The PDK used here is ASAP7 with modified .lib files: the timing, capacitance and power values were changed, while the .lef, .gds and wire RC files are unchanged. All results below are for the modified .lib, and differ from what the original PDK gives.

==> config.mk <==
export PLATFORM = asap7
export DESIGN_NAME = uart_rx
export DESIGN_NICKNAME = d
export VERILOG_FILES = /design/src/rtl/uart_rx_pkg.sv /design/src/rtl/uart_baud_gen.sv /design/src/rtl/uart_rx.sv
export SDC_FILE = /design/constraint.sdc
export NUM_CORES = 1
export LEC_CHECK = 0
export BUFFER_PORTS_ARGS = -buffer_cell BUFx4_ASAP7_75t_R
export CAP_MARGIN = 15
export CORE_MARGIN = 2.5
export CORE_UTILIZATION = 35
export CORNER = TC
export CTS_CLUSTER_DIAMETER = 25
export DETAILED_ROUTE_END_ITERATION = 8
export SYNTH_ARGS = -nofsm -noshare
export SYNTH_HDL_FRONTEND = slang
export SYNTH_SLANG_ARGS = --single-unit
export TC_NLDM_LIB_FILES = /design/modified/asap7sc7p5t_AO_RVT_TT_nldm_211120.lib /design/modified/asap7sc7p5t_INVBUF_RVT_TT_nldm_220122.lib /design/modified/asap7sc7p5t_OA_RVT_TT_nldm_211120.lib /design/modified/asap7sc7p5t_SIMPLE_RVT_TT_nldm_211120.lib /design/modified/asap7sc7p5t_SEQ_RVT_TT_nldm_220123.lib
==> constraint.sdc <==
# times in ps, capacitances in fF
create_clock -name clk_i -period 717 [get_ports clk_i]
set_input_delay 143.4 -clock clk_i [delete_from_list [all_inputs] [get_ports clk_i]]
set_output_delay 143.4 -clock clk_i [all_outputs]
set_load 10 [all_outputs]
==> src/rtl/uart_rx_pkg.sv <==
// Shared UART receive definitions: FSM state encoding, oversampling constants and helpers.
// Kept separate so the transmit side can reuse the same encodings.
package uart_rx_pkg;

    localparam int unsigned UART_OVERSAMPLE = 16;
    localparam int unsigned SAMPLE_W        = 4;
    localparam int unsigned DIV_W           = 16;

    typedef enum logic [2:0] {
        ST_IDLE   = 3'd0,
        ST_START  = 3'd1,
        ST_DATA   = 3'd2,
        ST_PARITY = 3'd3,
        ST_STOP   = 3'd4
    } uart_state_e;

    // Bit value is voted from samples 7/8/9; a bit period ends at index 15.
    localparam logic [SAMPLE_W-1:0] MAJ_IDX_LO  = SAMPLE_W'(7);
    localparam logic [SAMPLE_W-1:0] MAJ_IDX_MID = SAMPLE_W'(8);
    localparam logic [SAMPLE_W-1:0] MAJ_IDX_HI  = SAMPLE_W'(9);
    localparam logic [SAMPLE_W-1:0] BIT_END_IDX = SAMPLE_W'(UART_OVERSAMPLE - 1);

    function automatic logic majority3(input logic a, input logic b, input logic c);
        return (a & b) | (a & c) | (b & c);
    endfunction

endpackage

==> src/rtl/uart_baud_gen.sv <==
// Oversample tick generator: latches the baud divisor on restart and pulses tick_c
// once every div clocks (div = 0 is treated as 1).
module uart_baud_gen
    import uart_rx_pkg::*;
(
    input  logic             clk_i,
    input  logic             rst_ni,
    input  logic             restart_i,
    input  logic [DIV_W-1:0] baud_div_i,
    output logic             tick_c
);

    logic [DIV_W-1:0] div_q, div_d;
    logic [DIV_W-1:0] cnt_q, cnt_d;

    assign tick_c = (cnt_q == div_q - DIV_W'(1));

    // Restart wins over a coincident tick so a new frame always starts from count 0.
    always_comb begin
        div_d = div_q;
        cnt_d = cnt_q + DIV_W'(1);
        if (restart_i) begin
            div_d = (baud_div_i == '0) ? DIV_W'(1) : baud_div_i;
            cnt_d = '0;
        end else if (tick_c) begin
            cnt_d = '0;
        end
    end

    always_ff @(posedge clk_i or negedge rst_ni) begin
        if (!rst_ni) begin
            div_q <= DIV_W'(1);
            cnt_q <= '0;
        end else begin
            div_q <= div_d;
            cnt_q <= cnt_d;
        end
    end

endmodule

==> src/rtl/uart_rx.sv <==
// UART receiver: 2-FF synchroniser, 16x oversampled majority-vote deframer for
// 8N1 (optionally even-parity) characters, delivering a one-cycle strobe per frame.
module uart_rx
    import uart_rx_pkg::*;
#(
    parameter int unsigned DATA_WIDTH = 8,
    parameter int unsigned OVERSAMPLE = UART_OVERSAMPLE,
    parameter int unsigned PARITY_EN  = 0
) (
    input  logic                  clk_i,
    input  logic                  rst_ni,
    input  logic                  en_i,
    input  logic [DIV_W-1:0]      baud_div_i,
    input  logic                  rx_i,
    output logic [DATA_WIDTH-1:0] data_o,
    output logic                  valid_o,
    output logic                  frame_err_o,
    output logic                  parity_err_o,
    output logic                  busy_o
);

    localparam int unsigned         BIT_CNT_W = $clog2(DATA_WIDTH + 1);
    localparam logic [SAMPLE_W-1:0] LAST_IDX  = SAMPLE_W'(OVERSAMPLE - 1);

    logic sync1_q, sync2_q, prev_q;

    uart_state_e             state_q, state_d;
    logic [SAMPLE_W-1:0]     sample_q, sample_d;
    logic                    s_lo_q, s_lo_d;
    logic                    s_mid_q, s_mid_d;
    logic [DATA_WIDTH-1:0]   shift_q, shift_d;
    logic [BIT_CNT_W-1:0]    bit_cnt_q, bit_cnt_d;
    logic                    perr_pend_q, perr_pend_d;
    logic [DATA_WIDTH-1:0]   data_q, data_d;
    logic                    valid_q, valid_d;
    logic                    ferr_q, ferr_d;
    logic                    perr_q, perr_d;
    logic                    busy_q, busy_d;

    logic fall_c;
    logic restart_c;
    logic tick_c;
    logic bit_c;
    logic at_maj_c;
    logic at_end_c;

    // Both synchroniser flops and the edge-history flop idle high like the line.
    always_ff @(posedge clk_i or negedge rst_ni) begin
        if (!rst_ni) begin
            sync1_q <= 1'b1;
            sync2_q <= 1'b1;
            prev_q  <= 1'b1;
        end else begin
            sync1_q <= rx_i;
            sync2_q <= sync1_q;
            prev_q  <= sync2_q;
        end
    end

    assign fall_c    = prev_q & ~sync2_q;
    assign restart_c = en_i & (state_q == ST_IDLE) & fall_c;
    assign bit_c     = majority3(s_lo_q, s_mid_q, sync2_q);
    assign at_maj_c  = tick_c & (sample_q == MAJ_IDX_HI);
    assign at_end_c  = tick_c & (sample_q == LAST_IDX);

    uart_baud_gen u_baud_gen (
        .clk_i      (clk_i),
        .rst_ni     (rst_ni),
        .restart_i  (restart_c),
        .baud_div_i (baud_div_i),
        .tick_c     (tick_c)
    );

    // Next-state and output logic; the stop bit is judged mid-bit so frames can abut.
    always_comb begin
        state_d     = state_q;
        sample_d    = sample_q;
        s_lo_d      = s_lo_q;
        s_mid_d     = s_mid_q;
        shift_d     = shift_q;
        bit_cnt_d   = bit_cnt_q;
        perr_pend_d = perr_pend_q;
        data_d      = data_q;
        valid_d     = 1'b0;
        ferr_d      = 1'b0;
        perr_d      = 1'b0;

        if (!en_i) begin
            state_d  = ST_IDLE;
            sample_d = '0;
        end else if (state_q == ST_IDLE) begin
            if (fall_c) begin
                state_d     = ST_START;
                sample_d    = '0;
                bit_cnt_d   = '0;
                perr_pend_d = 1'b0;
            end
        end else if (tick_c) begin
            sample_d = (sample_q == LAST_IDX) ? '0 : sample_q + SAMPLE_W'(1);
            if (sample_q == MAJ_IDX_LO) begin
                s_lo_d = sync2_q;
            end
            if (sample_q == MAJ_IDX_MID) begin
                s_mid_d = sync2_q;
            end

            case (state_q)
                ST_START: begin
                    if (at_maj_c && bit_c) begin
                        state_d = ST_IDLE;
                    end else if (at_end_c) begin
                        state_d = ST_DATA;
                    end
                end
                ST_DATA: begin
                    if (at_maj_c) begin
                        shift_d   = {bit_c, shift_q[DATA_WIDTH-1:1]};
                        bit_cnt_d = bit_cnt_q + BIT_CNT_W'(1);
                    end
                    if (at_end_c && (bit_cnt_q == BIT_CNT_W'(DATA_WIDTH))) begin
                        state_d = (PARITY_EN != 0) ? ST_PARITY : ST_STOP;
                    end
                end
                ST_PARITY: begin
                    if (at_maj_c) begin
                        perr_pend_d = (^shift_q) ^ bit_c;
                    end
                    if (at_end_c) begin
                        state_d = ST_STOP;
                    end
                end
                ST_STOP: begin
                    if (at_maj_c) begin
                        data_d  = shift_q;
                        valid_d = 1'b1;
                        ferr_d  = ~bit_c;
                        perr_d  = (PARITY_EN != 0) && perr_pend_q;
                        state_d = ST_IDLE;
                    end
                end
                default: state_d = ST_IDLE;
            endcase
        end

        busy_d = (state_d != ST_IDLE);
    end

    always_ff @(posedge clk_i or negedge rst_ni) begin
        if (!rst_ni) begin
            state_q     <= ST_IDLE;
            sample_q    <= '0;
            s_lo_q      <= 1'b0;
            s_mid_q     <= 1'b0;
            shift_q     <= '0;
            bit_cnt_q   <= '0;
            perr_pend_q <= 1'b0;
            data_q      <= '0;
            valid_q     <= 1'b0;
            ferr_q      <= 1'b0;
            perr_q      <= 1'b0;
            busy_q      <= 1'b0;
        end else begin
            state_q     <= state_d;
            sample_q    <= sample_d;
            s_lo_q      <= s_lo_d;
            s_mid_q     <= s_mid_d;
            shift_q     <= shift_d;
            bit_cnt_q   <= bit_cnt_d;
            perr_pend_q <= perr_pend_d;
            data_q      <= data_d;
            valid_q     <= valid_d;
            ferr_q      <= ferr_d;
            perr_q      <= perr_d;
            busy_q      <= busy_d;
        end
    end

    assign data_o       = data_q;
    assign valid_o      = valid_q;
    assign frame_err_o  = ferr_q;
    assign parity_err_o = perr_q;
    assign busy_o       = busy_q;

endmodule
==> asap7_excerpts/config.mk <==
# Some lines of asap7/config.mk
# The design's config.mk overrides what is set with ?=.
export DONT_USE_CELLS          = *x1p*_ASAP7* *xp*_ASAP7*
export DONT_USE_CELLS          += SDF* ICG*
export MIN_ROUTING_LAYER       ?= M2
export MIN_CLK_ROUTING_LAYER   ?= M4
export MAX_ROUTING_LAYER       ?= M7
==> asap7_excerpts/tech.lef <==
# Some lines of asap7/lef/asap7_tech_1x_201209.lef
LAYER M2
  TYPE ROUTING ;
  DIRECTION HORIZONTAL ;
  WIDTH 0.018 ;
  PITCH 0.045 0.036 ;
END M2
LAYER M3
  TYPE ROUTING ;
  DIRECTION VERTICAL ;
  PITCH 0.036 ;
  WIDTH 0.018 ;
END M3
LAYER M4
  TYPE ROUTING ;
  DIRECTION HORIZONTAL ;
  PITCH 0.048 ;
  WIDTH 0.024 ;
END M4
LAYER M5
  TYPE ROUTING ;
  DIRECTION VERTICAL ;
  PITCH 0.048 ;
  WIDTH 0.024 ;
END M5
LAYER M6
  TYPE ROUTING ;
  DIRECTION HORIZONTAL ;
  PITCH 0.064 ;
  WIDTH 0.032 ;
END M6
LAYER M7
  TYPE ROUTING ;
  DIRECTION VERTICAL ;
  PITCH 0.064 ;
  WIDTH 0.032 ;
  TYPE ROUTING ;
  DIRECTION VERTICAL ;
END M7
# Some lines of asap7/lef/asap7sc7p5t_28_R_1x_220121a.lef
SITE asap7sc7p5t
  CLASS CORE ;
  SIZE 0.054 BY 0.270 ;
END asap7sc7p5t
==> asap7_excerpts/setRC.tcl <==
# Some lines of asap7/setRC.tcl
# Resistance in kohm and capacitance in fF, per um of wire. Final timing uses extracted values instead.
set_layer_rc -layer M2 -resistance 4.62311E-02 -capacitance 1.84542E-01
set_layer_rc -layer M3 -resistance 3.63251E-02 -capacitance 1.53955E-01
set_layer_rc -layer M4 -resistance 2.03083E-02 -capacitance 1.89434E-01
set_layer_rc -layer M5 -resistance 1.93005E-02 -capacitance 1.71593E-01
set_layer_rc -layer M6 -resistance 1.18619E-02 -capacitance 1.76146E-01
set_layer_rc -layer M7 -resistance 1.25311E-02 -capacitance 1.47030E-01
set_wire_rc -signal -resistance 3.23151E-02 -capacitance 1.73323E-01
set_wire_rc -clock -resistance 5.13971E-02 -capacitance 1.44549E-01
==> asap7_excerpts/modified/cells.lib <==
/* modified .lib: these are not the original PDK's values */
/* An excerpt, not the whole library; the values are the modified ones that the flow read. Cells:
   for some kinds of gate, the type with the most total area after synthesis of the first run. It
   also covers part of the worst setup path after synthesis of the first run. Delay tables are given
   for some arcs of that path, cut to the rows and columns near its slews and loads. Of an arc's
   conditions, only those that set its delay on the path are kept. The other tables are samples, cut
   to their first index points. All files have the units and conditions of the first. Everything
   else is left out. */
/* /design/modified/asap7sc7p5t_AO_RVT_TT_nldm_211120.lib (modified) */
library (asap7sc7p5t_AO_RVT_TT_nldm_211120) {
  delay_model : table_lookup;
  capacitive_load_unit (1,ff);
  leakage_power_unit : "1pW";
  time_unit : "1ps";
  voltage_unit : "1V";
  nom_voltage : 0.7;
  lu_table_template (delay_template_7x7_x1) {
    variable_1 : input_net_transition;
    variable_2 : total_output_net_capacitance;
  }
  cell (AO33x2_ASAP7_75t_R) {
    area : 0.1458;
    pin (Y) {
      direction : output;
      function : "(A1 * A2 * A3) + (B1 * B2 * B3)";
      max_capacitance : 92.16;
      timing () {
        related_pin : "B1";
        timing_sense : positive_unate;
        timing_type : combinational;
        when : "(A1 * A2 * !A3 * B2 * B3)";
        cell_fall (delay_template_7x7_x1) {
          index_1 ("10, 20");
          index_2 ("1.44, 2.88, 5.76");
          values ( \
            "70.9788, 78.5024, 90.513", \
            "76.1248, 83.6606, 95.7045" \
          );
        }
      }
    }
    pin (A1) {
      direction : input;
      capacitance : 0.458199;
    }
    pin (A2) {
      direction : input;
      capacitance : 0.398938;
    }
    pin (A3) {
      direction : input;
      capacitance : 0.429813;
    }
    pin (B1) {
      direction : input;
      capacitance : 0.488665;
    }
    pin (B2) {
      direction : input;
      capacitance : 0.435136;
    }
    pin (B3) {
      direction : input;
      capacitance : 0.454802;
    }
  }
  cell (AOI21x1_ASAP7_75t_R) {
    area : 0.11664;
    leakage_power () {
      value : 86.3321;
    }
    pin (Y) {
      direction : output;
      function : "(!A1 * !B) + (!A2 * !B)";
      max_capacitance : 23.04;
    }
    pin (A1) {
      direction : input;
      capacitance : 1.03464;
    }
    pin (A2) {
      direction : input;
      capacitance : 0.895859;
    }
    pin (B) {
      direction : input;
      capacitance : 1.05496;
    }
  }
}
/* /design/modified/asap7sc7p5t_INVBUF_RVT_TT_nldm_220122.lib (modified) */
library (asap7sc7p5t_INVBUF_RVT_TT_nldm_211120) {
  lu_table_template (delay_template_7x7_x1) {
    variable_1 : input_net_transition;
    variable_2 : total_output_net_capacitance;
  }
  cell (BUFx12f_ASAP7_75t_R) {
    area : 0.26244;
    pin (Y) {
      direction : output;
      function : "A";
      max_capacitance : 368.64;
      timing () {
        related_pin : "A";
        timing_sense : positive_unate;
        timing_type : combinational;
        cell_fall (delay_template_7x7_x1) {
          index_1 ("10, 20, 40");
          index_2 ("5.76, 11.52");
          values ( \
            "23.9202, 27.0446", \
            "28.5417, 31.6545", \
            "36.4172, 39.6329" \
          );
        }
      }
    }
    pin (A) {
      direction : input;
      capacitance : 2.27259;
    }
  }
  cell (BUFx2_ASAP7_75t_R) {
    area : 0.0729;
    leakage_power () {
      value : 98.2267;
    }
    pin (Y) {
      direction : output;
      function : "A";
      max_capacitance : 92.16;
    }
    pin (A) {
      direction : input;
      capacitance : 0.518251;
    }
  }
  cell (INVx1_ASAP7_75t_R) {
    area : 0.04374;
    leakage_power () {
      value : 24.0446;
    }
    pin (Y) {
      direction : output;
      function : "!A";
      max_capacitance : 46.08;
      timing () {
        related_pin : "A";
        timing_sense : negative_unate;
        timing_type : combinational;
        cell_rise (delay_template_7x7_x1) {
          index_1 ("5, 10");
          index_2 ("0.72, 1.44, 2.88");
          values ( \
            "10.9133, 15.5492, 24.6093", \
            "13.745, 18.3531, 27.3544" \
          );
        }
      }
    }
    pin (A) {
      direction : input;
      capacitance : 0.526939;
    }
  }
}
/* /design/modified/asap7sc7p5t_OA_RVT_TT_nldm_211120.lib (modified) */
library (asap7sc7p5t_OA_RVT_TT_nldm_211120) {
  lu_table_template (delay_template_7x7_x1) {
    variable_1 : input_net_transition;
    variable_2 : total_output_net_capacitance;
  }
  power_lut_template (power_template_7x7_x1) {
    variable_1 : input_transition_time;
    variable_2 : total_output_net_capacitance;
  }
  cell (OA21x2_ASAP7_75t_R) {
    area : 0.10206;
    leakage_power () {
      value : 85.3546;
    }
    pin (Y) {
      direction : output;
      function : "(A1 * B) + (A2 * B)";
      max_capacitance : 92.16;
      timing () {
        related_pin : "A1";
        timing_sense : positive_unate;
        timing_type : combinational;
        cell_rise (delay_template_7x7_x1) {
          index_1 ("5, 10, 20");
          index_2 ("1.44, 2.88");
          values ( \
            "23.1384, 27.184", \
            "24.8068, 28.8496", \
            "28.4381, 32.4195" \
          );
        }
      }
      internal_power () {
        related_pin : "B";
        when : "(!A1 * A2)";
        rise_power (power_template_7x7_x1) {
          index_1 ("5, 10");
          index_2 ("1.44, 2.88, 5.76");
          values ( \
            "0.159618, 0.167331, 0.175157", \
            "0.156215, 0.163696, 0.171722" \
          );
        }
      }
    }
    pin (A1) {
      direction : input;
      capacitance : 0.460388;
    }
    pin (A2) {
      direction : input;
      capacitance : 0.48546;
    }
    pin (B) {
      direction : input;
      capacitance : 0.475303;
    }
  }
}
/* /design/modified/asap7sc7p5t_SIMPLE_RVT_TT_nldm_211120.lib (modified) */
library (asap7sc7p5t_SIMPLE_RVT_TT_nldm_211120) {
  lu_table_template (delay_template_7x7_x1) {
    variable_1 : input_net_transition;
    variable_2 : total_output_net_capacitance;
  }
  power_lut_template (power_template_7x7_x1) {
    variable_1 : input_transition_time;
    variable_2 : total_output_net_capacitance;
  }
  cell (AND3x1_ASAP7_75t_R) {
    area : 0.08748;
    leakage_power () {
      value : 69.5244;
    }
    pin (Y) {
      direction : output;
      function : "(A * B * C)";
      max_capacitance : 46.08;
      internal_power () {
        related_pin : "C";
        rise_power (power_template_7x7_x1) {
          index_1 ("5, 10, 20");
          index_2 ("0.72, 1.44, 2.88");
          values ( \
            "0.121149, 0.126433, 0.132114", \
            "0.117165, 0.122207, 0.127921", \
            "0.111292, 0.115867, 0.118705" \
          );
        }
      }
    }
    pin (A) {
      direction : input;
      capacitance : 0.654628;
    }
    pin (B) {
      direction : input;
      capacitance : 0.613847;
    }
    pin (C) {
      direction : input;
      capacitance : 0.613042;
    }
  }
  cell (AND5x2_ASAP7_75t_R) {
    area : 0.2916;
    pin (Y) {
      direction : output;
      function : "(A * B * C * D * E)";
      max_capacitance : 368.64;
      timing () {
        related_pin : "C";
        timing_sense : positive_unate;
        timing_type : combinational;
        cell_fall (delay_template_7x7_x1) {
          index_1 ("10, 20, 40");
          index_2 ("5.76, 11.52");
          values ( \
            "38.1387, 48.9859", \
            "42.0273, 52.8843", \
            "50.0196, 60.8149" \
          );
        }
      }
    }
    pin (A) {
      direction : input;
      capacitance : 1.10713;
    }
    pin (B) {
      direction : input;
      capacitance : 1.05336;
    }
    pin (C) {
      direction : input;
      capacitance : 1.08538;
    }
    pin (D) {
      direction : input;
      capacitance : 1.05186;
    }
    pin (E) {
      direction : input;
      capacitance : 1.03778;
    }
  }
  cell (MAJx2_ASAP7_75t_R) {
    area : 0.13122;
    leakage_power () {
      value : 108.153;
    }
    pin (Y) {
      direction : output;
      function : "(A * B) + (A * C) + (B * C)";
      max_capacitance : 92.16;
      timing () {
        related_pin : "A";
        timing_sense : positive_unate;
        timing_type : combinational;
        cell_rise (delay_template_7x7_x1) {
          index_1 ("5, 10");
          index_2 ("1.44, 2.88");
          values ( \
            "40.9962, 48.2709", \
            "43.7869, 51.0471" \
          );
        }
      }
    }
    pin (A) {
      direction : input;
      capacitance : 0.525904;
    }
    pin (B) {
      direction : input;
      capacitance : 0.992385;
    }
    pin (C) {
      direction : input;
      capacitance : 0.843929;
    }
  }
  cell (NAND2x1_ASAP7_75t_R) {
    area : 0.08748;
    leakage_power () {
      value : 75.7255;
    }
    pin (Y) {
      direction : output;
      function : "(!A) + (!B)";
      max_capacitance : 46.08;
      timing () {
        related_pin : "A";
        timing_sense : negative_unate;
        timing_type : combinational;
        cell_rise (delay_template_7x7_x1) {
          index_1 ("5, 10");
          index_2 ("0.72, 1.44, 2.88");
          values ( \
            "14.0091, 18.0108, 25.8158", \
            "16.3249, 20.4579, 28.2369" \
          );
        }
      }
    }
    pin (A) {
      direction : input;
      capacitance : 0.901067;
    }
    pin (B) {
      direction : input;
      capacitance : 0.901201;
    }
  }
  cell (NOR2x1_ASAP7_75t_R) {
    area : 0.08748;
    leakage_power () {
      value : 68.1121;
    }
    pin (Y) {
      direction : output;
      function : "(!A * !B)";
      max_capacitance : 46.08;
      timing () {
        related_pin : "A";
        timing_sense : negative_unate;
        timing_type : combinational;
        cell_rise (delay_template_7x7_x1) {
          index_1 ("5, 10");
          index_2 ("0.72, 1.44, 2.88");
          values ( \
            "10.9205, 14.2217, 20.7252", \
            "12.6897, 16.017, 22.5543" \
          );
        }
      }
    }
    pin (A) {
      direction : input;
      capacitance : 1.12152;
    }
    pin (B) {
      direction : input;
      capacitance : 1.13924;
    }
  }
  cell (OR3x1_ASAP7_75t_R) {
    area : 0.08748;
    leakage_power () {
      value : 60.2598;
    }
    pin (Y) {
      direction : output;
      function : "(A) + (B) + (C)";
      max_capacitance : 46.08;
      timing () {
        related_pin : "A";
        timing_sense : positive_unate;
        timing_type : combinational;
        cell_rise (delay_template_7x7_x1) {
          index_1 ("5, 10, 20");
          index_2 ("0.72, 1.44");
          values ( \
            "14.9013, 18.3288", \
            "16.778, 20.1991", \
            "19.998, 23.4274" \
          );
        }
      }
    }
    pin (A) {
      direction : input;
      capacitance : 0.502783;
    }
    pin (B) {
      direction : input;
      capacitance : 0.470103;
    }
    pin (C) {
      direction : input;
      capacitance : 0.470346;
    }
  }
  cell (TIEHIx1_ASAP7_75t_R) {
    area : 0.04374;
    leakage_power () {
      value : 0.587478;
    }
    pin (H) {
      direction : output;
      function : "1";
    }
  }
  cell (XNOR2x1_ASAP7_75t_R) {
    area : 0.17496;
    pin (Y) {
      direction : output;
      function : "(A * B) + (!A * !B)";
      max_capacitance : 46.08;
      timing () {
        related_pin : "B";
        timing_sense : positive_unate;
        timing_type : combinational;
        when : "A";
        cell_fall (delay_template_7x7_x1) {
          index_1 ("20, 40");
          index_2 ("0.72, 1.44");
          values ( \
            "43.1224, 47.7291", \
            "54.142, 58.8337" \
          );
        }
      }
    }
    pin (A) {
      direction : input;
      capacitance : 1.59554;
    }
    pin (B) {
      direction : input;
      capacitance : 1.59217;
    }
  }
  cell (XOR2x2_ASAP7_75t_R) {
    area : 0.16038;
    leakage_power () {
      value : 179.471;
    }
    pin (Y) {
      direction : output;
      function : "(A * !B) + (!A * B)";
      max_capacitance : 92.16;
    }
    pin (A) {
      direction : input;
      capacitance : 0.966879;
    }
    pin (B) {
      direction : input;
      capacitance : 1.02063;
    }
  }
}
/* /design/modified/asap7sc7p5t_SEQ_RVT_TT_nldm_220123.lib (modified) */
library (asap7sc7p5t_SEQ_RVT_TT_nldm_220123) {
  lu_table_template (delay_template_7x7) {
    variable_1 : input_net_transition;
    variable_2 : total_output_net_capacitance;
  }
  power_lut_template (passive_power_template_7x1) {
    variable_1 : input_transition_time;
  }
  cell (DFFASRHQNx1_ASAP7_75t_R) {
    area : 0.37908;
    leakage_power () {
      value : 124.079;
    }
    pin (QN) {
      direction : output;
      function : "IQN";
      max_capacitance : 46.08;
      timing () {
        related_pin : "CLK";
        timing_sense : non_unate;
        timing_type : rising_edge;
        cell_fall (delay_template_7x7) {
          index_1 ("5, 10");
          index_2 ("2.88, 5.76");
          values ( \
            "85.3644, 102.42", \
            "87.5607, 104.616" \
          );
        }
      }
    }
    pin (CLK) {
      direction : input;
      capacitance : 0.342545;
      internal_power () {
        when : "(!D * !RESETN * !SETN * !QN)";
        rise_power (passive_power_template_7x1) {
          index_1 ("5, 10");
          values ( \
            "0.331097, 0.327494" \
          );
        }
      }
    }
    pin (D) {
      direction : input;
      capacitance : 0.415642;
    }
    pin (RESETN) {
      direction : input;
      capacitance : 0.547445;
    }
    pin (SETN) {
      direction : input;
      capacitance : 0.798793;
    }
    ff (IQN,IQNN) {
      clear : "!SETN";
      clocked_on : "CLK";
      next_state : "!D";
      preset : "!RESETN";
    }
  }
}
(results with the modified .lib)
---- Use of the excerpt's cells after synthesis of the first run ----
instances and area
  cell type         number  total area (um^2)
  DFFASRHQNx1       67      25.398
  AND3x1            34      2.974
  OA21x2            27      2.756
  NAND2x1           27      2.362
  XOR2x2            14      2.245
  INVx1             45      1.968
  AOI21x1           15      1.750
  NOR2x1            20      1.750
  BUFx2             12      0.875
  OR3x1             9       0.787
  AND5x2            1       0.292
  BUFx12f           1       0.262
  XNOR2x1           1       0.175
  AO33x2            1       0.146
  MAJx2             1       0.131
  TIEHIx1           1       0.044
  other types (22)  109     12.378
  total             385     56.293

---- Worst setup path after synthesis of the first run, arc by arc ----
No wires, ideal clock.
start of the path
  path kind ............................... register -> register
  clock arrival at the launching flip-flop .. 0.0 ps
arcs
  cell type    timing arc  edges       input transition (ps)  load capacitance (fF)  cell delay (ps)  arrival at the output (ps)
  DFFASRHQNx1  CLK->QN     rise->fall  0.0                    4.19                   90.9             90.9
  XOR2x2       A->Y        fall->fall  59.0                   2.72                   86.1             177.0
  XNOR2x1      B->Y        fall->fall  32.8                   0.50                   48.7             225.7
  AO22x2       B1->Y       fall->fall  25.1                   0.49                   54.2             279.9
  AO33x2       B1->Y       fall->fall  15.5                   1.65                   74.9             354.8
  AND5x2       C->Y        fall->fall  29.4                   5.66                   45.6             400.4
  BUFx12f      A->Y        fall->fall  27.3                   7.87                   32.6             433.0
  AOI21x1      A2->Y       fall->rise  13.7                   1.59                   29.1             462.1
  AO21x1       B->Y        rise->rise  39.4                   0.53                   39.2             501.3
  AO21x2       A2->Y       rise->rise  18.6                   0.42                   39.5             540.8
at the end point
  arrival time ............................ 540.8 ps
  data required time ...................... 686.4 ps
  slack ................................... 145.6 ps

(results with the modified .lib)
==> results of run 1 <==
## cells in the mapped netlist, types with 8 or more instances
| cell | count |
|---|---|
| DFFASRHQNx1_ASAP7_75t_R | 67 |
| INVx1_ASAP7_75t_R | 45 |
| AND3x1_ASAP7_75t_R | 34 |
| NAND2x1_ASAP7_75t_R | 27 |
| OA21x2_ASAP7_75t_R | 27 |
| NOR2x1_ASAP7_75t_R | 20 |
| AO21x1_ASAP7_75t_R | 19 |
| AND2x2_ASAP7_75t_R | 17 |
| AND4x1_ASAP7_75t_R | 16 |
| AOI21x1_ASAP7_75t_R | 15 |
| XOR2x2_ASAP7_75t_R | 14 |
| BUFx2_ASAP7_75t_R | 12 |
| XNOR2x2_ASAP7_75t_R | 12 |
| OR3x1_ASAP7_75t_R | 9 |
| AND2x4_ASAP7_75t_R | 8 |
## worst max-delay path: cells and delay by family, from the launching register on
kind                   cells  cell delay [ps]
XOR/XNOR                   2              141
AO/OA/AOI/OAI              3              152
flip-flops                 1              104
buffers and inverters      1               33
AND/OR/NAND/NOR            3              165
## sequential cells by signal (all words and copies together) (netlist names)
| name | flops |
|---|---|
| valid_o | 1 |
| s_mid_q | 1 |
| sync1_q | 1 |
| state_q | 3 |
| prev_q | 1 |
| sync2_q | 1 |
| data_o | 8 |
| shift_q | 8 |
| u_baud_gen.cnt_q | 16 |
| sample_q | 4 |
| u_baud_gen.div_q | 16 |
| bit_cnt_q | 4 |
| s_lo_q | 1 |
| frame_err_o | 1 |
| busy_o | 1 |
## stage by stage
| stage | worst slack, ps | instances | total power, mW |
|---|---|---|---|
| floorplan | 146 | 451 | 0.200 |
| global placement | 110 | 556 | 0.210 |
| detailed placement | 98.7 | 556 | 0.211 |
| CTS | 91.0 | 572 | 0.272 |
| global route | 71.6 | 572 | 0.281 |
| finish | 88.5 | 572 | 0.270 |
## power by group
group	switching, mW	internal [mW]
Clock	0.0346	0.0282
Sequential	0.0163	0.113
Combinational	0.0284	0.0495
## layer usage
layer / routed length (microns) / vias up
M7: 0 / -
M6: 0 / 0
M5: 34 / 0
M4: 67 / 29
M3: 463 / 138
M2: 414 / 2004
M1: - / 1397
## kinds of logic after synthesis
family          count (synthesis)
simple gates                  151
compound gates                 74
flops                          67
buf+inv                        63
xor+xnor                       27
other cells                     2
fa+ha+maj                       1
## layout make-up
cell class / count / area, sq um / share of cell area, %
multi-input combinational: 253 / 27.1 / 41.8
sequential: 67 / 25.4 / 39.2
timing repair buffer: 30 / 3.06 / 4.72
tie: 68 / 2.97 / 4.59
tap: 92 / 2.68 / 4.14
inverter: 46 / 2.16 / 3.33
clock buffer: 10 / 0.991 / 1.53
clock inverter: 6 / 0.452 / 0.697
## final timing paths
check | startpoint | to | slack [ps] | cells after the start
setup / recovery | u_baud_gen.div_q[8] | data_o[1] | 89 | 9
setup reg to reg | u_baud_gen.div_q[8] | data_o[1] | 89 | 9
max in group asynchronous | rst_ni | u_baud_gen.div_q[0] | 542 | 1
hold reg to reg | sync1_q | sync2_q | 62 | 1
hold / removal | sync1_q | sync2_q | 62 | 1
min in group asynchronous | rst_ni | data_o[1] | 84 | 1
==> results.json, run 1 <==
{
  "tritoncts": "built",
  "maximum_clock_frequency_mhz": 1590,
  "tightest_slew_ps": 169,
  "die-area_sq_um": 313,
  "critical_path.slowest_cell": "DFFASRHQNx1_ASAP7_75t_R",
  "min-delay-path-class": "reg2reg",
  "timing.critical_path.fanout_max": 13,
  "cts_hold_buf": 0,
  "critical_path.cell_chain": "XOR2x2 > XNOR2x1 > AO22x2 > AO33x2 > AND5x2 > NAND3x2 > INVx11 > AND2x4 > AOI21x1",
  "postSynth.asyncResetShare_pct": 100,
  "grt_usage_pct": 3.90,
  "ios": 32,
  "grt_setup_unrepaired": "false",
  "synth_simple_gate_area_share_pct": 26.1,
  "hold_ws_ps": 62.0,
  "core_area_sq_um": 157,
  "placement.cell_area_sq_um": 63.4,
  "synth-compound-area-share_pct": 14.1,
  "via_count": 3568,
  "post_synth_fa_ha_maj_area_fraction_pct": 0.233,
  "critPathCaptureType": "flip-flop",
  "finalSetupViolCount": 0,
  "detail_route.vias_per_cell": 6.24,
  "layout_common_cells": "DFFASRHQNx1_ASAP7_75t_R (67), TIEHIx1_ASAP7_75t_R (67), INVx1_ASAP7_75t_R (45)",
  "final_net_count": 495,
  "synthCells": 385,
  "seq_area_frac_synth_pct": 45.1,
  "post-route-cell-area_sq_um": 64.8,
  "fin_util_pct": 41.3,
  "post-cts-setup-buffers": 0,
  "initialDrtViolationCount": 114,
  "final_min_period_over_clock_period_pct": 87.7,
  "timing.final.hold_violations": 0,
  "yosys_warnings": 1,
  "layout.filler_cells": 790,
  "htreeDepth": 3,
  "totalNegativeSetupSlack_ps": 0,
  "max-cap-violations": 0,
  "detailedRoute.firstPassIterationCount": 3,
  "power_density_nw_per_um2": 4170,
  "cts-resized-gates": 0,
  "start_util_pct": 35.9,
  "antenna_left": 0,
  "worstSkewPairLatency_ps": 86,
  "postRouteWirelength_microns": 979,
  "place_congestion": 0.527,
  "irDropWorstVdd_uv": 1080,
  "cts_buffers": 9,
  "synth_cell_type_count": 38,
  "cts.sink_count": 67,
  "ys_ff_latch": 67,
  "wire_length_of_the_first_global_routing_pass_microns": 1590,
  "dp_hpwl_microns": 729,
  "synthXorXnorAreaFrac_pct": 7.72,
  "final.min_clock_period_ps": 628,
  "total_leakage_power_nw": 29.1,
  "grt_use_m3_pct": 7.14,
  "synth_flop_cell": "DFFASRHQNx1_ASAP7_75t_R",
  "synth_area_leader_cell": "DFFASRHQNx1_ASAP7_75t_R",
  "first_global_vias": 3229,
  "yosysTopAreaCellShare_pct": 45.1,
  "drt_drc_violations_left": 0,
  "drv_slew": 0,
  "layout-area-overhead-vs-synth_pct": 15.2,
  "gr-max-usage-layer": "M2",
  "crit_required_ps": 775,
  "clk_pin_slew_ps": 27,
  "ys_top_cells_by_area": "DFFASRHQNx1_ASAP7_75t_R (45%), AND3x1_ASAP7_75t_R (5.3%), OA21x2_ASAP7_75t_R (4.9%), NAND2x1_ASAP7_75t_R (4.2%), XOR2x2_ASAP7_75t_R (4.0%)",
  "ctsRootBufferMaster": "BUFx4_ASAP7_75t_R",
  "placementRows": 46,
  "die_width_microns": 17.7,
  "routed_wire_length_per_instance_microns": 1.71,
  "antenna_cells": 0,
  "grt_max_degree": 68,
  "cp-start-kind": "flip-flop",
  "globalRouteOverflowTotal": 0,
  "critical-path-max-stage-delay_ps": 104,
  "fin_skew_ps": 7.09,
  "cts-root-to-sink-buffers": 2,
  "slew_headroom_pct": 47.1,
  "crit_type": "reg2reg",
  "die_y_microns": 17.7,
  "main_combinational_cell_family_by_area_after_synthesis": "simple AND/OR/NAND/NOR gates",
  "final_layout_size_suffix_gt1_share_pct": 29.2,
  "syn_avg_cell_area_sq_um": 0.146,
  "globalRoutem4Util_pct": 1.81,
  "run_status": "complete, no violations",
  "portBuffers": 30,
  "arrival_ps": 686,
  "grt_util_m2_pct": 8.68,
  "synth_area_sq_um": 56.3
}
(Power assumes the default switching activity.)
==> run 2: changes to the inputs <==
- ABC_AREA: unset -> 1
(results with the modified .lib)
==> run 2 against run 1 <==
Effect of this change: sequential power grew 8%; sequential share of layout area decreased by 5.2 points; total power up 21%; setup slack gained 18 ps; clock power up 3%; first-iteration DRC count rose by 3.5%; non-clock buffer count increased by 1; global-route usage is 0.26 points higher; flip-flop and latch count unchanged; critical path type unchanged; largest power group unchanged; combinational power is 55% higher; clock-buffer cell count up 1; final cell count rose by 27%.
==> results.json, run 2 <==
{
  "final_layout_size_suffix_gt1_share_pct": 18.4,
  "fin_skew_ps": 5.66,
  "die-area_sq_um": 353,
  "synth_cell_type_count": 36,
  "drt_drc_violations_left": 0,
  "worstSkewPairLatency_ps": 85,
  "timing.final.hold_violations": 0,
  "seq_area_frac_synth_pct": 38.2,
  "cts-resized-gates": 0,
  "dr_wl_m3_microns": 525,
  "critPathCaptureType": "flip-flop",
  "final_net_count": 640,
  "portBuffers": 30,
  "irDropWorstVdd_uv": 1250,
  "globalRouteOverflowTotal": 0,
  "yosys_warnings": 1,
  "synth_flop_cell": "DFFASRHQNx1_ASAP7_75t_R",
  "power_density_nw_per_um2": 4370,
  "place_inst": 709,
  "final_min_period_over_clock_period_pct": 85.2,
  "die_width_microns": 18.8,
  "routed_wire_length_per_instance_microns": 1.59,
  "finalSetupViolCount": 0,
  "die_y_microns": 18.8,
  "crit_required_ps": 780,
  "reg_top3": "u_baud_gen.cnt_q: 16 flops, u_baud_gen.div_q: 16 flops",
  "clk_pin_slew_ps": 24,
  "layout-area-overhead-vs-synth_pct": 12.6,
  "cts-root-to-sink-buffers": 2,
  "dp_hpwl_microns": 910,
  "via_count": 4296,
  "htreeDepth": 3,
  "synth_area_sq_um": 66.4,
  "cts_hold_buf": 0,
  "postSynth.asyncResetShare_pct": 100,
  "min-delay-path-class": "reg2reg",
  "grt_max_degree": 68,
  "post-cts-setup-buffers": 0,
  "cts.sink_count": 67,
  "wirelength_m2_microns": 521,
  "timing.critical_path.fanout_max": 16,
  "netlist_top_cells_count": "INVx1_ASAP7_75t_R (102), DFFASRHQNx1_ASAP7_75t_R (67), NAND2x1_ASAP7_75t_R (67)",
  "finalNonFillerCells": 724,
  "p_total_mw": 0.326,
  "slew_headroom_pct": 46.7,
  "drv_slew": 0,
  "placement.cell_area_sq_um": 73.3,
  "antenna_cells": 0,
  "final.min_clock_period_ps": 611,
  "grt_usage_pct": 4.16,
  "run_status": "complete, no violations",
  "crit_type": "reg2reg",
  "multi_input_comb_area_sq_um": 34.1,
  "first_global_vias": 4051,
  "ys_top_cells_by_area": "DFFASRHQNx1_ASAP7_75t_R (38%), NAND2x1_ASAP7_75t_R (8.8%), OAI21x1_ASAP7_75t_R (7.9%), INVx1_ASAP7_75t_R (6.7%), NOR2x1_ASAP7_75t_R (6.3%)",
  "core_area_sq_um": 185,
  "ctsRootBufferMaster": "BUFx4_ASAP7_75t_R",
  "placementRows": 50,
  "ys_ff_latch": 67,
  "max-cap-violations": 0,
  "wl_m4_microns": 85,
  "wire_length_of_the_first_global_routing_pass_microns": 1920,
  "yosysMostFrequentCell": "INVx1_ASAP7_75t_R",
  "layout.filler_cells": 943,
  "maximum_clock_frequency_mhz": 1640,
  "post-route-cell-area_sq_um": 74.8,
  "start_util_pct": 35.9,
  "final_common_cell": "INVx1_ASAP7_75t_R",
  "layout_common_cells": "INVx1_ASAP7_75t_R (102), NAND2x1_ASAP7_75t_R (67), DFFASRHQNx1_ASAP7_75t_R (67), TIEHIx1_ASAP7_75t_R (67), NOR2x1_ASAP7_75t_R (48)",
  "tightest_slew_ps": 171,
  "cts_buffers": 9,
  "detailedRoute.firstPassIterationCount": 3,
  "synthCells": 529,
  "arrival_ps": 674,
  "total_leakage_power_nw": 30.3,
  "register_area_sq_um": 25.4,
  "cp-start-kind": "flip-flop",
  "synth_area_leader_cell": "DFFASRHQNx1_ASAP7_75t_R",
  "detail_route.vias_per_cell": 5.93,
  "syn_avg_cell_area_sq_um": 0.126,
  "postRouteWirelength_microns": 1150,
  "yosysTopAreaCellShare_pct": 38.2,
  "tritoncts": "built",
  "ios": 32,
  "grt_setup_unrepaired": "false",
  "totalNegativeSetupSlack_ps": 0,
  "antenna_left": 0,
  "place_congestion": 0.536,
  "initialDrtViolationCount": 118
}
-- run 2: cells by family (layout without fill, tap and decap cells) --
group | Yosys count | count (layout) | synth area share [%]
compound gates | 91 | 91 | 14.6
xor+xnor | 9 | 9 | 2.19
fa+ha+maj | 1 | 1 | 0.197
buf+inv | 124 | 153 | 10.3
flops | 67 | 67 | 38.2
other cells | 2 | 68 | 0.132
simple gates | 235 | 235 | 34.4
-- run 2: final cells by class --
class | instances | area share (%)
Inverter | 107 | 6.38
Tap cell | 100 | 3.90
Clock inverter | 4 | 0.390
Sequential cell | 67 | 34.0
Tie cell | 68 | 3.98
Multi-Input combinational cell | 336 | 45.6
Timing Repair Buffer | 31 | 4.21
Clock buffer | 11 | 1.54
-- run 2: stage by stage --
step	hold slack, ps	setup WS [ps]	util, %
finish	62.4	106	40.4
detailed placement	63.3	109	39.6
global placement	63.6	114	39.6
global route	59.3	77.1	40.4
CTS	62.7	105	40.4
floorplan	62.3	158	-
-- run 2: report_power, final --
part	switching (mW)	total (mW)	internal, mW
Combinational	0.0645	0.121	0.0564
Sequential	0.0200	0.141	0.121
Clock	0.0331	0.0646	0.0315
Total	0.118	0.326	0.209
-- run 2: critical path, stage by stage (launching register included) --
cell and delay [ps]:
DFFASRHQNx1_ASAP7_75t_R 117, NAND2x1_ASAP7_75t_R 59, NOR2x2_ASAP7_75t_R 37, NAND3x2_ASAP7_75t_R 45
OAI21x1_ASAP7_75t_R 18, INVx1_ASAP7_75t_R 22, OAI21x1_ASAP7_75t_R 16, INVx1_ASAP7_75t_R 24
OAI21x1_ASAP7_75t_R 14, NOR2x1_ASAP7_75t_R 28, AND3x2_ASAP7_75t_R 42, INVx2_ASAP7_75t_R 17
OR3x1_ASAP7_75t_R 80, NAND2x1_ASAP7_75t_R 36, OA21x2_ASAP7_75t_R 30
-- run 2: worst paths after layout --
kind | from | endpoint | slack [ps] | cells after the start
max | u_baud_gen.div_q[4] | shift_q[5] | 106 | 14
min | sync1_q | sync2_q | 62 | 1
max reg2reg | u_baud_gen.div_q[4] | shift_q[5] | 106 | 14
min reg2reg | sync1_q | sync2_q | 62 | 1
max in group asynchronous | rst_ni | sync1_q | 541 | 1
min in group asynchronous | rst_ni | bit_cnt_q[3] | 83 | 1
-- run 2: metal layers --
layer / vias to the layer above / GRT usage, % / part of all wire, %
M1: 1776 / - / -
M2: 2365 / 9.99 / 45
M3: 138 / 7.46 / 46
M4: 17 / 1.80 / 7.4
M5: 0 / 1.12 / 1.7
M6: 0 / 0 / 0
M7: - / 0 / 0
==> run 3: changes to the inputs <==
- ABC_CLOCK_PERIOD_IN_PS: unset -> 760
- clock period: 717 -> 760 ps (I/O delays scaled with it)
(results with the modified .lib)
==> run 3 against run 2 <==
Effect of this change: combinational power decreased by 6%; die area unchanged; register-to-register slack improved by 36 ps; core utilization increased by 0.063 points; clock-buffer cell count increased by 2; clock power about the same; final cell count increased by 0.14%; via count increased by 0.77%; first-iteration DRC count decreased by 37%; cell area increased by 0.16%; critical path depth unchanged; critical path type unchanged; critical endpoint is now data_o[4]; largest power group unchanged.
==> results.json, run 3 (same netlist as run 2, synthesis figures left out) <==
{
  "dp_worst_setup_slack_ps": 143,
  "comb_power_share_pct": 36.5,
  "wl_m4_microns": 114,
  "portBuffers": 30,
  "arrival_ps": 682,
  "grt_max_degree": 68,
  "routed_wire_length_per_instance_microns": 1.59,
  "min-delay-path-class": "reg2reg",
  "crit_required_ps": 824,
  "reg_top3": "u_baud_gen.cnt_q: 16 flops, u_baud_gen.div_q: 16 flops",
  "critical-path-max-stage-delay_ps": 121,
  "final_common_cell": "INVx1_ASAP7_75t_R",
  "cts-resized-gates": 0,
  "antenna_left": 0,
  "tritoncts": "built",
  "postRouteWirelength_microns": 1160,
  "total_switching_power_mw": 0.111,
  "die_width_microns": 18.8,
  "totalNegativeSetupSlack_ps": 0,
  "cts-root-to-sink-buffers": 2,
  "drt_drc_violations_left": 0,
  "antenna_cells": 0,
  "timing.final.hold_violations": 0,
  "start_util_pct": 35.9,
  "run_status": "complete, no violations",
  "clk_pin_slew_ps": 25,
  "finalSetupViolCount": 0,
  "ios": 32,
  "cp-start-kind": "flip-flop",
  "cp_top_family": "simple AND/OR/NAND/NOR gates",
  "hold_end": "sync2_q",
  "r2r.worst_path.cells": 14,
  "seq_power_share_pct": 42.7,
  "timing.critical_path.fanout_max": 16,
  "clock_power_share_pct": 20.8,
  "holdPathStages": 1,
  "irDropWorstVdd_uv": 1220,
  "wire_length_of_the_first_global_routing_pass_microns": 1920,
  "die_y_microns": 18.8,
  "critical_path.cell_chain": "NAND2x1 > NOR2x2 > NAND3x2 > OAI21x1 > INVx1 > OAI21x1 > INVx1 > OAI21x1 > NOR2x1 > AND3x2 > INVx2 > OR3x1 > NAND2x1 > OA21x2",
  "p_total_mw": 0.311,
  "post-cts-setup-buffers": 0,
  "die-area_sq_um": 353,
  "dp_hpwl_microns": 901,
  "final_min_period_over_clock_period_pct": 81.3,
  "worstSkewPairLatency_ps": 86,
  "drv_slew": 0,
  "grt_setup_unrepaired": "false",
  "detail_route.vias_per_cell": 5.97,
  "dr_wl_m3_microns": 533,
  "max-cap-violations": 0,
  "power_switching_share_pct": 35.6,
  "detailedRoute.firstPassIterationCount": 3,
  "placementRows": 50,
  "critical_path_buf_inv_count": 3,
  "initialDrtViolationCount": 74,
  "tightest_slew_ps": 174,
  "critical_path.slowest_cell": "DFFASRHQNx1_ASAP7_75t_R",
  "layout-area-overhead-vs-synth_pct": 12.7,
  "final_layout_size_suffix_gt1_share_pct": 18.6,
  "ff2ff_setup_slack_ps": 142,
  "total_leakage_power_nw": 30.5,
  "ctsRootBufferMaster": "BUFx4_ASAP7_75t_R",
  "critical_path.reg2reg.endpoint": "data_o[4]",
  "layout_setup_ws_ps": 142,
  "final.min_clock_period_ps": 618,
  "cts_buffers": 9,
  "cts.sink_count": 67,
  "grt_usage_pct": 4.21,
  "place_congestion": 0.539,
  "via_count": 4329,
  "reg2reg_from": "u_baud_gen.div_q[4]",
  "slew_headroom_pct": 45.7,
  "wirelength_m2_microns": 492,
  "power_density_nw_per_um2": 4160,
  "critPathCaptureType": "flip-flop",
  "core_area_sq_um": 185,
  "final_net_count": 640,
  "crit_type": "reg2reg",
  "htreeDepth": 3,
  "worst_hold_path_startpoint": "sync1_q",
  "first_global_vias": 4061,
  "fin_util_pct": 40.4,
  "maximum_clock_frequency_mhz": 1620,
  "fin_skew_ps": 5.72,
  "cts_hold_buf": 0,
  "layout_common_cells": "INVx1_ASAP7_75t_R (102), NAND2x1_ASAP7_75t_R (67), DFFASRHQNx1_ASAP7_75t_R (67), TIEHIx1_ASAP7_75t_R (67), NOR2x1_ASAP7_75t_R (48)",
  "globalRouteOverflowTotal": 0,
  "internal-power_mw": 0.201,
  "timing.critical_path.mode_cell": "OAI21x1_ASAP7_75t_R"
}
-- run 3: cell types whose count changed in the layout (fill, tap and decap cells not counted), sizes merged --
cell,before,now
BUF,42,44
INV,111,110
-- run 3: power groups by stage --
stage	Combinational (mW)	Sequential, mW	Clock [mW]
final	0.114	0.133	0.0648
after floorplan	0.107	0.130	0
after global placement	0.113	0.136	0
after global routing	0.121	0.134	0.0699
after CTS	0.114	0.133	0.0661
after detailed placement	0.114	0.136	0
-- run 3: final cells by class --
class	instances	area [sq um]
clock inverters	3	0.219
repair buffers	31	3.15
flip-flops and latches	67	25.4
tie cells	68	2.97
well taps	100	2.92
clock buffers	13	1.34
multi-input cells	336	34.1
fillers	914	110
inverters	107	4.77
-- run 3: worst register-to-register path, stage by stage, from the launching register on --
cell and delay (ps):
DFFASRHQNx1_ASAP7_75t_R 121, NAND2x1_ASAP7_75t_R 62, NOR2x2_ASAP7_75t_R 38, NAND3x2_ASAP7_75t_R 45
OAI21x1_ASAP7_75t_R 19, INVx1_ASAP7_75t_R 23, OAI21x1_ASAP7_75t_R 16, INVx1_ASAP7_75t_R 24
OAI21x1_ASAP7_75t_R 14, NOR2x1_ASAP7_75t_R 28, AND3x2_ASAP7_75t_R 42, INVx2_ASAP7_75t_R 17
OR3x1_ASAP7_75t_R 79, NAND2x1_ASAP7_75t_R 39, OA21x2_ASAP7_75t_R 30
-- run 3: layer usage --
metal / vias up / global-route usage (%) / part of all wire, %
M1: 1777 / - / -
M2: 2351 / 9.99 / 43
M3: 184 / 7.62 / 46
M4: 17 / 2.25 / 9.9
M5: 0 / 0.771 / 1.3
M6: 0 / 0 / 0
M7: - / 0 / 0
-- run 3: per-stage QoR --
step,cell area (sq um),cells,hold WS (ps)
2_1_floorplan,69.3,595,62.3
3_3_place_gp,73.3,709,63.2
3_5_place_dp,73.3,709,63.4
4_1_cts,74.9,725,62.5
5_1_grt,74.9,725,65.8
6_report,74.9,725,61.9
-- run 3: worst max path at each step --
stage | start | endpoint | slack, ps | depth (start not counted)
5_1_grt | u_baud_gen.div_q[4] | data_o[1] | 100 | 14
6_report | u_baud_gen.div_q[4] | data_o[4] | 142 | 14
4_1_cts | u_baud_gen.div_q[4] | data_o[4] | 140 | 14
3_5_place_dp | u_baud_gen.div_q[4] | data_o[4] | 143 | 14
2_1_floorplan | u_baud_gen.div_q[0] | data_o[5] | 201 | 13
3_3_place_gp | u_baud_gen.div_q[4] | data_o[5] | 150 | 14
